[config.mk]
export PLATFORM = asap7
export DESIGN_NAME = stream_downsizer
export DESIGN_NICKNAME = d
export VERILOG_FILES = /design/src/rtl/stream_downsizer.sv
export SDC_FILE = /design/constraint.sdc
export NUM_CORES = 1
export LEC_CHECK = 0
export ABC_AREA = 1
export BUFFER_PORTS_ARGS = -buffer_cell BUFx2_ASAP7_75t_R
export CAP_MARGIN = 5
export CORE_UTILIZATION = 51
export CORNER = BC
export DETAILED_ROUTE_END_ITERATION = 16
export GPL_TIMING_DRIVEN = 0
export PLACE_DENSITY_LB_ADDON = 0.3
export REMOVE_ABC_BUFFERS = 1
export SYNTH_ARGS = -nofsm -noshare
export SYNTH_HDL_FRONTEND = slang
export SYNTH_SLANG_ARGS = --single-unit
[constraint.sdc]
# times in ps, capacitances in fF
create_clock -name clk -period 170 [get_ports clk]
set_clock_uncertainty 20 [all_clocks]
set_input_delay 8.5 -clock clk [delete_from_list [all_inputs] [get_ports clk]]
set_output_delay 8.5 -clock clk [all_outputs]
set_load 10 [all_outputs]
[src/rtl/stream_downsizer.sv]
// Splits each IN_WIDTH word into RATIO narrower beats over valid/ready.
// A word can be accepted in the same cycle that the previous word's last beat leaves.
//
// state | meaning
// IDLE  | no word held, ready for a new word
// BUSY  | word held, cnt_q selects the beat currently presented
module stream_downsizer #(
   parameter int IN_WIDTH  = 32,
   parameter int OUT_WIDTH = 8,
   parameter bit MSB_FIRST = 1'b0
) (
   input  logic                 clk,
   input  logic                 rst_n,
   input  logic                 in_valid,
   output logic                 in_ready,
   input  logic [IN_WIDTH-1:0]  in_data,
   output logic                 out_valid,
   input  logic                 out_ready,
   output logic [OUT_WIDTH-1:0] out_data,
   output logic                 out_last
);

   localparam int RATIO = IN_WIDTH / OUT_WIDTH;
   localparam int CNT_W = (RATIO > 1) ? $clog2(RATIO) : 1;

   if (IN_WIDTH % OUT_WIDTH != 0) begin : g_bad_ratio
      $fatal(1, "stream_downsizer: IN_WIDTH must be a multiple of OUT_WIDTH");
   end

   typedef enum logic {IDLE = 1'b0, BUSY = 1'b1} state_t;

   state_t              state_q;
   logic [CNT_W-1:0]    cnt_q;
   logic [IN_WIDTH-1:0] hold_q;

   assign out_valid = (state_q == BUSY);
   assign out_last  = (state_q == BUSY) && (cnt_q == CNT_W'(RATIO - 1));
   assign in_ready  = (state_q == IDLE) || (out_ready && out_last);

   always_comb begin
      out_data = '0;
      if (state_q == BUSY) begin
         for (int i = 0; i < RATIO; i++) begin
            if (cnt_q == CNT_W'(i))
               out_data = hold_q[(MSB_FIRST ? (RATIO - 1 - i) : i) * OUT_WIDTH +: OUT_WIDTH];
         end
      end
   end

   always_ff @(posedge clk or negedge rst_n) begin
      if (!rst_n) begin
         state_q <= IDLE;
         cnt_q   <= '0;
         hold_q  <= '0;
      end else begin
         case (state_q)
            IDLE: begin
               if (in_valid) begin
                  hold_q  <= in_data;
                  cnt_q   <= '0;
                  state_q <= BUSY;
               end
            end
            BUSY: begin
               if (out_ready) begin
                  if (!out_last) begin
                     cnt_q <= cnt_q + CNT_W'(1);
                  end else if (in_valid) begin
                     // back-to-back: reload without an idle cycle
                     hold_q <= in_data;
                     cnt_q  <= '0;
                  end else begin
                     cnt_q   <= '0;
                     state_q <= IDLE;
                  end
               end
            end
            default: begin
               state_q <= IDLE;
               cnt_q   <= '0;
            end
         endcase
      end
   end

endmodule

# ---- Word-level counts from Yosys, hierarchy flattened
# Cells that the tools add are included.
dict set report word_totals {
  out_inout_bits 11
  ff_bits 35
  inputBits 36
  wordCells 34
}
dict set report op_classes {
  mux 17
  bitwise 1
  n_addsub 1
  n_reduce_logical 6
  n_eq_ne 6
}
# operator count
set ops {}
lappend ops {{32-bit two-way mux} 3}
lappend ops {{32-bit case mux with 2 select lines} 1}
lappend ops {{8-bit two-way mux} 5}
lappend ops {{2-bit two-way mux} 3}
lappend ops {{2-bit inequality test, second input constant} 3}
lappend ops {{2-bit == test, second input constant} 2}
lappend ops {{2-bit case mux with 2 select lines} 1}
lappend ops {{2-bit AND reduction} 2}
lappend ops {{1-bit two-way mux} 3}
lappend ops {{2-bit by 1-bit adder with 2-bit output, second input constant} 1}
lappend ops {{2-bit by 1-bit == test with 1-bit output, second input constant} 1}
lappend ops {{1-bit logical AND} 2}
lappend ops {{2-bit zero test} 1}
lappend ops {{1-bit case mux with 2 select lines} 1}
lappend ops {{1-bit logical OR} 1}
lappend ops {{1-bit inverter} 1}

# ---- Logic depth before layout (Yosys ltp)
# Gate-level depths: netlist of run 1.
dict set report logic_depth {
  ltp_word 6
  depth_mapped 6
  ltp_nobuf 5
}

# ---- Least setup slack after synthesis of run 1
# No wires, ideal clock.
dict set report synth_timing {
  path_kind {register to output}
  startpoint {register cnt_q[1]}
  endpoint {output port out_data[6]}
  arrival_time_ps 156.8
  path_buffers 2
  required_ps 141.5
  path_stages_with_launch 7
  path_slack_ps -15.2
  path_cell_list {DFFASRHQNx1 > BUFx3 > BUFx2 > NOR2x1 > INVx1 > OAI21x1 > AOI21x1}
}
dict set report synth_via {
  elab_chain_len 6
  elab_cells_between_ends 9
}
# element line_no
set synth_lines {}
lappend synth_lines {{start, declared} 33} ;# logic [CNT_W-1:0] cnt_q;
lappend synth_lines {{start signal, assigned} 67} ;# cnt_q <= cnt_q + CNT_W'(1);
lappend synth_lines {{2-bit zero test} 44} ;# if (cnt_q == CNT_W'(i))
lappend synth_lines {{8-bit two-way mux (3 in series)} 44}
lappend synth_lines {{8-bit two-way mux (*)} 44}
lappend synth_lines {{8-bit two-way mux (*)} 42} ;# if (state_q == BUSY) begin
lappend synth_lines {{end, declared} 19} ;# output logic [OUT_WIDTH-1:0] out_data,
# Every way passes the cells marked *; elsewhere a longest branch is shown, timed or not.

# ---- Worst setup path after layout of run 1
dict set report layout_timing {
  startpoint {register cnt_q[1]}
  endpoint {output port out_data[7]}
}
# The elaborated chain is that of the path after synthesis.

==> flow_metrics.tcl, run 1 <==
set metrics [dict create \
    regToRegSetupSlack_ps -40 \
    place_inst 371 \
    grt_max_degree 36 \
    cp.required_ps 142 \
    wl_m3_um 556 \
    cts_root_buf "BUFx2" \
    endpoint_kind "output pin" \
    worst_pin_slew_ps 136.2 \
    fp.dieW_um 9.812 \
    synthToLayoutAreaGrowth_pct 74.01 \
    drt_pre_antenna_iters 3 \
    crit_family "flip-flops" \
    syn_inst 244 \
    postLayoutSetupSlackWorst_ps -49.62 \
    wl_um 1020 \
    period_minus_slack_ps 219.6 \
    maxCapViolations 0 \
    drtIter0Drc 39 \
    avgSynthCellArea_um2 0.1276 \
    clock-sinks 35 \
    critical_path.max_stage_delay_ps 55 \
    post-route-period-util_pct 129.2 \
    place.gp.congestion 0.5284 \
    ys_seq_area_share_pct 42.62 \
    layout-drive-gt1-share_pct 49.60 \
    critical_path_buf_inv_count 3 \
    worst-setup-path-type "flop to output pin" \
    crit_top_cell "BUFx6f" \
    r2r_end "hold_q[2]$_DFFE_PN0P_" \
    hpwlAfterDp_um 403.7 \
    hold_viol 0 \
    dieHeight_um 9.812 \
    final.setup.tns_ps -1554 \
    final_cells 550 \
    initial_utilization_pct 52.95 \
    arrival_ps 191 \
    wire_per_inst_um 1.855 \
    synth-seq-cells 35 \
    crit_path_cell_trace "BUFx6f -> INVx1 -> OA21x2 -> NOR2x1 -> AOI21x1 -> BUFx6f" \
    h-tree-depth 2 \
    violations "setup timing" \
    cp-start-kind "flop" \
    p_leak_nw 30.03 \
    finalNetCount 529 \
    r2r_cells 9 \
    cpMaxStageDelayCell "DFFASRHQNx1" \
    coreArea_um2 58.79 \
    r2r-start "cnt_q[1]$_DFFE_PN0P_" \
    startpoint "cnt_q[1]$_DFFE_PN0P_" \
    yosys.cell_types.count 18 \
    ios 47 \
    n_antenna_cell 0 \
    grt_pass1_wl_um 1349 \
    maxSlewHeadroom_pct 57.44 \
    drc 0 \
    row_count 28 \
    finalSetupViolCount 45 \
    overflow 0 \
    worstPathMaxFanout 6 \
    grt_pass1_vias 3076 \
    yosysWarnings 1 \
    wl_m4_um 128 \
    max_freq_mhz 4553 \
    ir_drop_v 0.01202 \
    cts_buffers 5 \
    cellPowerDensity_nw_per_um2 47320 \
    port_buffers 46 \
    outcome "finished, violations left" \
    wl_m2_um 281 \
    path_depth 6 \
    hold_class "input port to flop" \
    rsz0062_at_grt "true" \
    ant_nets 0 \
    grt_use_total_pct 10.93 \
    clockBufferDepth 2 \
    path_clk_slew_ps 26 \
    timing.final.max_slew_violations 0 \
    via_per_inst 6.011 \
    cts_tree "done" \
    post-place-ws_ps -108.0 \
    clk_latency_ps 39 \
    synthesis.area_um2 31.13 \
    crit_path_end "out_data[7]" \
    die-area_um2 96.28 \
    vias 3306 \
]
[placed cells by master (no fill, tap or decap), types with 5 or more instances in the layout]
cell type and count:
AO21x1 11, AOI21x1 17, BUFx12f 8, BUFx2 178, BUFx3 15, BUFx6f 24
DFFASRHQNx1 35, INVx1 71, NAND2x1 9, OA21x2 5, OAI21x1 68, TIEHIx1 35
[sequential cells by signal, indices dropped and copies added (netlist names)]
register and count:
cnt_q 2, hold_q 32, out_valid 1
[repair_timing]
item / in CTS / in global routing
endpoints found under the setup margin: 46 / 46
endpoints found under the hold margin: 70 / 35
gates cloned: 5 / 0
setup buffers: 26 / 7
pin swaps: 5 / 1
hold buffers: 101 / 35
resized for setup: 65 / 15
[layer usage]
metal	track usage, %	up-vias	part of all wire, %
M6	0	0	0
M1	-	1210	-
M3	25.05	301	55
M2	20.22	1739	28
M5	3.799	0	5.2
M4	3.519	56	13
M7	0	-	0
[cell families after synthesis]
| kind of cell | synth area share (%) |
|---|---|
| compound gates | 36.58 |
| buf+inv | 14.61 |
| flops | 42.62 |
| simple gates | 6.042 |
| other cells | 0.1405 |
[worst min-delay path by stage]
stage | depth (start not counted) | slack (ps) | end | startpoint
after floorplan | 0 | -28 | cnt_q[0]$_DFFE_PN0P_ | rst_n
after global placement | 3 | 1 | hold_q[11]$_DFFE_PN0P_ | in_data[11]
after detailed placement | 3 | 1 | hold_q[16]$_DFFE_PN0P_ | in_data[16]
after CTS | 3 | -24 | cnt_q[1]$_DFFE_PN0P_ | in_valid
after global routing | 6 | 2 | out_valid$_DFF_PN0_ | out_ready
final | 6 | 2 | out_valid$_DFF_PN0_ | out_ready
[per-stage QoR]
| step | instance area (um^2) | hold slack [ps] | power [mW] | utilization [%] |
|---|---|---|---|---|
| finish | 54.16 | 1.709 | 2.563 | 92.14 |
| CTS | 50.55 | -23.93 | 2.417 | 85.99 |
| detailed placement | 37.11 | 1.490 | 1.810 | 63.12 |
| floorplan | 31.33 | -28.40 | 1.609 | - |
| global placement | 36.32 | 1.224 | 1.782 | 61.78 |
| global route | 54.16 | 1.620 | 2.622 | 92.14 |
[cell type report]
type                    instances  area, um^2
repair buffers                220       19.68
multi-input cells             122       13.92
flip-flops and latches         35       13.27
fillers                       185       4.622
inverters                      74       3.339
well taps                      56       1.633
tie cells                      35       1.531
clock buffers                   8      0.7873
[synthesized netlist by cell type, drive strengths merged]
library cell  number  area, um^2
OAI21             68       7.932
AND2               2      0.1750
NAND3              1      0.1604
NAND2             10      0.8748
NOR2               3      0.3208
DFFASRHQN         35       13.27
AND3               2      0.1750
AOI21             17       1.983
BUF               13       1.283
OA21               5      0.5103
OR2                2      0.1750
INV               74       3.266
AO21              11      0.9623
TIEHI              1     0.04374
[power breakdown]
group          switching (mW)  internal, mW
registers              0.0918         0.516
logic                   0.977         0.772
clock network           0.107        0.0998
total                    1.18          1.39
[worst min-delay path: stages]
cell and delay, ps:
BUFx2 10, BUFx2 15, AOI21x1 10, BUFx12 19
INVx3 5, NAND2x1 6
(Power assumes the default switching activity.)
==> inputs of run 2 (changes only) <==
==> constraint.sdc (replaced) <==
# times in ps, capacitances in fF
create_clock -name clk -period 170 [get_ports clk]
set_clock_uncertainty 20 [all_clocks]
set_input_delay 0 -clock clk [delete_from_list [all_inputs] [get_ports clk]]
set_output_delay 0 -clock clk [all_outputs]
set_load 10 [all_outputs]
==> flow_metrics.tcl, run 2 (same netlist as run 1, synthesis figures left out) <==
set metrics [dict create \
    overflow 0 \
    worstPathMaxFanout 4 \
    final.setup.tns_ps -1233 \
    layout-drive-gt1-share_pct 52.48 \
    maxSlewHeadroom_pct 63.20 \
    hold_end "cnt_q[1]$_DFFE_PN0P_" \
    internal-power_mw 1.357 \
    max_freq_mhz 4746 \
    grt_max_degree 36 \
    worst-setup-path-type "flop to output pin" \
    grt_use_total_pct 11.00 \
    cp.required_ps 150 \
    wl_m2_um 282 \
    clock-sinks 35 \
    place_area_um2 37.11 \
    min_from "in_valid" \
    synthToLayoutAreaGrowth_pct 79.25 \
    crit_path_cell_trace "BUFx3 -> NOR2x2 -> BUFx6f -> AO21x1 -> AOI21x1 -> BUFx6f" \
    clk_latency_ps 38 \
    swShare_pct 46.32 \
    clockBufferDepth 2 \
    outcome "finished, violations left" \
    wire_per_inst_um 1.855 \
    coreArea_um2 58.79 \
    timing.final.max_slew_violations 0 \
    maxCapViolations 0 \
    drt_pre_antenna_iters 4 \
    pwr-share-seq_pct 24.1 \
    cts_tree "done" \
    layout_common_cells "BUFx2 (212), INVx1 (71), OAI21x1 (68), DFFASRHQNx1 (35), TIEHIx1 (35)" \
    h-tree-depth 2 \
    cts_buffers 5 \
    dieHeight_um 9.812 \
    critical_path_buf_inv_count 3 \
    port_buffers 46 \
    whs_path_depth 6 \
    postLayoutSetupSlackWorst_ps -40.71 \
    finalNetCount 559 \
    r2r_end "hold_q[16]$_DFFE_PN0P_" \
    ant_nets 0 \
    endpoint_kind "output pin" \
    cellPowerDensity_nw_per_um2 45320 \
    cpMaxStageDelayCell "DFFASRHQNx1" \
    path_clk_slew_ps 24 \
    post-route-period-util_pct 123.9 \
    die-area_um2 96.28 \
    ir_drop_v 0.01125 \
    row_count 28 \
    crit_family "flip-flops" \
    initial_utilization_pct 52.95 \
    crit_top_cell "BUFx6f" \
    via_per_inst 5.895 \
    largest-register "hold_q" \
    p_leak_nw 30.23 \
    cts_root_buf "BUFx2" \
    n_antenna_cell 0 \
    wl_um 1076 \
    drtIter0Drc 48 \
    power.share.clock_pct 8.1 \
    violations "setup timing" \
    r2r-start "cnt_q[1]$_DFFE_PN0P_" \
    fp.dieW_um 9.812 \
    hold_class "input port to flop" \
    hold_viol 0 \
    stdcell_area_um2 55.80 \
    ios 47 \
    critical_path.max_stage_delay_ps 54 \
    fin_util_pct 94.92 \
    switchingPower_mw 1.171 \
    pwr-share-comb_pct 67.8 \
    arrival_ps 191 \
    finalSetupViolCount 45 \
    drc 0 \
    rsz0062_at_grt "true" \
    grt_pass1_vias 3053 \
    worst_pin_slew_ps 117.8 \
    wl_m3_um 601 \
    r2r_cells 8 \
    regToRegSetupSlack_ps -32 \
    place.gp.congestion 0.5284 \
    vias 3419 \
    grt_pass1_wl_um 1358 \
    layout_commonest_cell "BUFx2" \
    wl_m4_um 143 \
    period_minus_slack_ps 210.7 \
    largest_register_ff_count 32 \
    highest_layer "M5" \
    hpwlAfterDp_um 403.7 \
    cp-start-kind "flop" \
]
==> run 2: worst reg2reg max path, stage delays in order, from the launching register on <==
cell and delay (ps):
DFFASRHQNx1 54, BUFx3 20, NOR2x2 12, AOI21x1 16, BUFx3 17, BUFx6f 15
BUFx12f 17, OAI21x1 10, OAI21x1 9
==> run 2: power by group through the flow <==
stage / sequential, mW / combinational [mW] / clock [mW]
after detailed placement: 0.655 / 1.16 / 0
after CTS: 0.597 / 1.60 / 0.203
final: 0.610 / 1.72 / 0.204
after global placement: 0.652 / 1.13 / 0
after floorplan: 0.638 / 0.970 / 0
after global routing: 0.616 / 1.77 / 0.211
==> run 2: final cells by class <==
cell class              count  area [um^2]
tie cells                  35        1.531
inverters                  74        3.368
well taps                  56        1.633
clock buffers               8       0.7873
multi-input cells         122        13.87
flip-flops and latches     35        13.27
fillers                   139        2.989
repair buffers            250        21.35
==> run 2: timing repair <==
action,in CTS,in global routing
endpoints found under the setup margin,46,45
pin swaps,11,2
gates resized for setup,64,6
hold buffers,103,67
hold endpoints to repair,70,34
setup buffers,22,6
gates cloned,4,0
==> run 2: worst max-delay path by stage <==
| stage | startpoint | to | cells after the start |
|---|---|---|---|
| 6_report | cnt_q[1]$_DFFE_PN0P_ | out_data[4] | 6 |
| 5_1_grt | cnt_q[1]$_DFFE_PN0P_ | out_data[4] | 6 |
| 4_1_cts | cnt_q[1]$_DFFE_PN0P_ | out_data[5] | 6 |
| 3_5_place_dp | cnt_q[1]$_DFFE_PN0P_ | hold_q[24]$_DFFE_PN0P_ | 3 |
| 3_3_place_gp | cnt_q[1]$_DFFE_PN0P_ | in_ready | 4 |
| 2_1_floorplan | cnt_q[1]$_DFFE_PN0P_ | out_valid$_DFF_PN0_ | 4 |
==> run 2: per-layer routing <==
metal / GRT usage [%] / vias up
M3: 26.39 / 327
M7: 0 / -
M6: 0 / 0
M4: 3.100 / 48
M2: 19.86 / 1772
M5: 3.275 / 0
M1: - / 1272
==> run 2: stage by stage <==
stage | cells | setup slack (ps) | hold slack (ps) | total power [mW]
after global placement | 367 | -145.7 | -7.276 | 1.782
after global routing | 580 | -46.96 | 4.416 | 2.593
after CTS | 508 | -32.76 | -34.57 | 2.401
final | 580 | -40.71 | 5.766 | 2.529
after detailed placement | 371 | -103.5 | -7.010 | 1.810
after floorplan | 265 | -148.8 | -36.90 | 1.609
==> inputs of run 3 (changes only) <==
clock period = 200 ps   (was 170 ps; I/O delays follow)
==> flow_metrics.tcl, run 3 (same netlist as run 1, synthesis figures left out) <==
set metrics [dict create \
    whs_ps -2.011 \
    grt_max_degree 36 \
    finalSetupViolCount 9 \
    layout_commonest_cell "BUFx2" \
    maxSlewHeadroom_pct 61.28 \
    initial_utilization_pct 52.95 \
    finalNetCount 559 \
    postLayoutSetupSlackWorst_ps -7.799 \
    rsz0062_at_grt "true" \
    h-tree-depth 2 \
    final.setup.tns_ps -37.51 \
    internal-power_mw 1.124 \
    period_minus_slack_ps 207.8 \
    switchingPower_mw 0.9699 \
    synthToLayoutAreaGrowth_pct 76.58 \
    dieHeight_um 9.812 \
    fp.dieW_um 9.812 \
    timing.final.max_slew_violations 0 \
    cts_buffers 5 \
    worst_pin_slew_ps 123.9 \
    vias 3321 \
    cp.required_ps 180 \
    via_per_inst 5.726 \
    p_leak_nw 28.25 \
    clockBufferDepth 2 \
    largest_register_ff_count 32 \
    overflow 0 \
    port_buffers 46 \
    power_mw 2.094 \
    ir_drop_v 0.01075 \
    drt_pre_antenna_iters 3 \
    pwr-share-comb_pct 67.2 \
    path_clk_slew_ps 25 \
    coreArea_um2 58.79 \
    final_cells 580 \
    clock-sinks 35 \
    wl_um 973 \
    clk_latency_ps 39 \
    row_count 28 \
    cp-start-kind "flop" \
    largest-register "hold_q" \
    fin_util_pct 93.50 \
    pwr-share-seq_pct 24.4 \
    maxCapViolations 0 \
    layout-drive-gt1-share_pct 52.48 \
    grt_use_total_pct 10.06 \
    hold_class "input port to asynchronous set/reset pin" \
    cellPowerDensity_nw_per_um2 38090 \
    wire_per_inst_um 1.678 \
    fillers 163 \
    multi_input_area_um2 13.87 \
    swShare_pct 46.33 \
    worst-setup-path-type "flop to output pin" \
    max_freq_mhz 4812 \
    grt_pass1_vias 2913 \
    violations "hold timing, setup timing" \
    layout_common_cells "BUFx2 (215), INVx1 (71), OAI21x1 (68), DFFASRHQNx1 (35), TIEHIx1 (35)" \
    post-place-ws_ps -73.46 \
    outcome "finished, violations left" \
    cts_root_buf "BUFx2" \
    place_inst 371 \
    drc 0 \
    hold_viol 1 \
    n_antenna_cell 0 \
    endpoint_kind "output pin" \
    place.gp.congestion 0.5284 \
    power.share.clock_pct 8.3 \
    post-route-period-util_pct 103.9 \
    worstPathMaxFanout 11 \
    grt_pass1_wl_um 1255 \
    arrival_ps 188 \
    ant_nets 0 \
    hpwlAfterDp_um 403.7 \
    drtIter0Drc 41 \
    area.sequential_um2 13.27 \
    ios 47 \
    cts_tree "done" \
    die-area_um2 96.28 \
]
## run 3: cell types whose count changed in the layout (fill, tap and decap cells not counted)
cell     change
INVx4        -1
BUFx12f      -3
INVx5        +1
BUFx2        +3
INVx2        +1
BUFx3        +4
BUFx4f       +1
INVx3        -1
BUFx6f       -5
## run 3: routing by layer
metal	vias to the layer above	track usage, %	wire length [um]
M7	-	0	0
M6	0	0	0
M2	1754	19.51	270
M3	263	22.61	561
M1	1270	-	-
M5	0	3.319	32
M4	34	3.058	108
## run 3: path summary, 6_finish.rpt
check	startpoint	endpoint	slack, ps	depth (start not counted)
max reg2reg	out_valid$_DFF_PN0_	hold_q[27]$_DFFE_PN0P_	0.9	5
max	cnt_q[1]$_DFFE_PN0P_	out_data[3]	-8	7
min in group clk	out_ready	hold_q[30]$_DFFE_PN0P_	0.7	6
max in group asynchronous	rst_n	hold_q[21]$_DFFE_PN0P_	128	5
min	rst_n	hold_q[20]$_DFFE_PN0P_	-2	5
min reg2reg	hold_q[7]$_DFFE_PN0P_	hold_q[7]$_DFFE_PN0P_	26	3
## run 3: repair_timing
item / 4_1_cts / 5_1_grt
setup buffers: 14 / 14
resized for setup: 36 / 14
hold buffers: 104 / 68
pin swaps: 1 / 2
endpoints found under the setup margin: 43 / 25
hold endpoints to repair: 70 / 34
cloned: 1 / 0
## run 3: worst max-delay path, stage by stage, from the launching register on
cell	delay [ps]
DFFASRHQNx1	49
BUFx6f	22
BUFx6f	16
AOI21x1	8
INVx1	7
OA21x2	13
AOI21x1	11
BUFx6f	18
## run 3: cell type report
class | instances | share of cell area (%)
clock buffers | 8 | 1.432
flip-flops and latches | 35 | 24.14
tie cells | 35 | 2.785
multi-input cells | 122 | 25.23
well taps | 56 | 2.971
inverters | 74 | 6.127
repair buffers | 250 | 37.32
## run 3: power groups by stage
stage | logic (mW) | clock network, mW | registers, mW
2_1_floorplan | 0.825 | 0 | 0.543
5_1_grt | 1.45 | 0.182 | 0.518
3_5_place_dp | 0.982 | 0 | 0.557
4_1_cts | 1.24 | 0.173 | 0.506
6_report | 1.41 | 0.175 | 0.512
3_3_place_gp | 0.960 | 0 | 0.554
## run 3: stage by stage
| step | cell area (um^2) | hold WS (ps) |
|---|---|---|
| global placement | 36.32 | -7.276 |
| global route | 54.97 | -0.2031 |
| CTS | 47.98 | -34.56 |
| floorplan | 31.33 | -36.90 |
| finish | 54.97 | -2.011 |
| detailed placement | 37.11 | -7.010 |
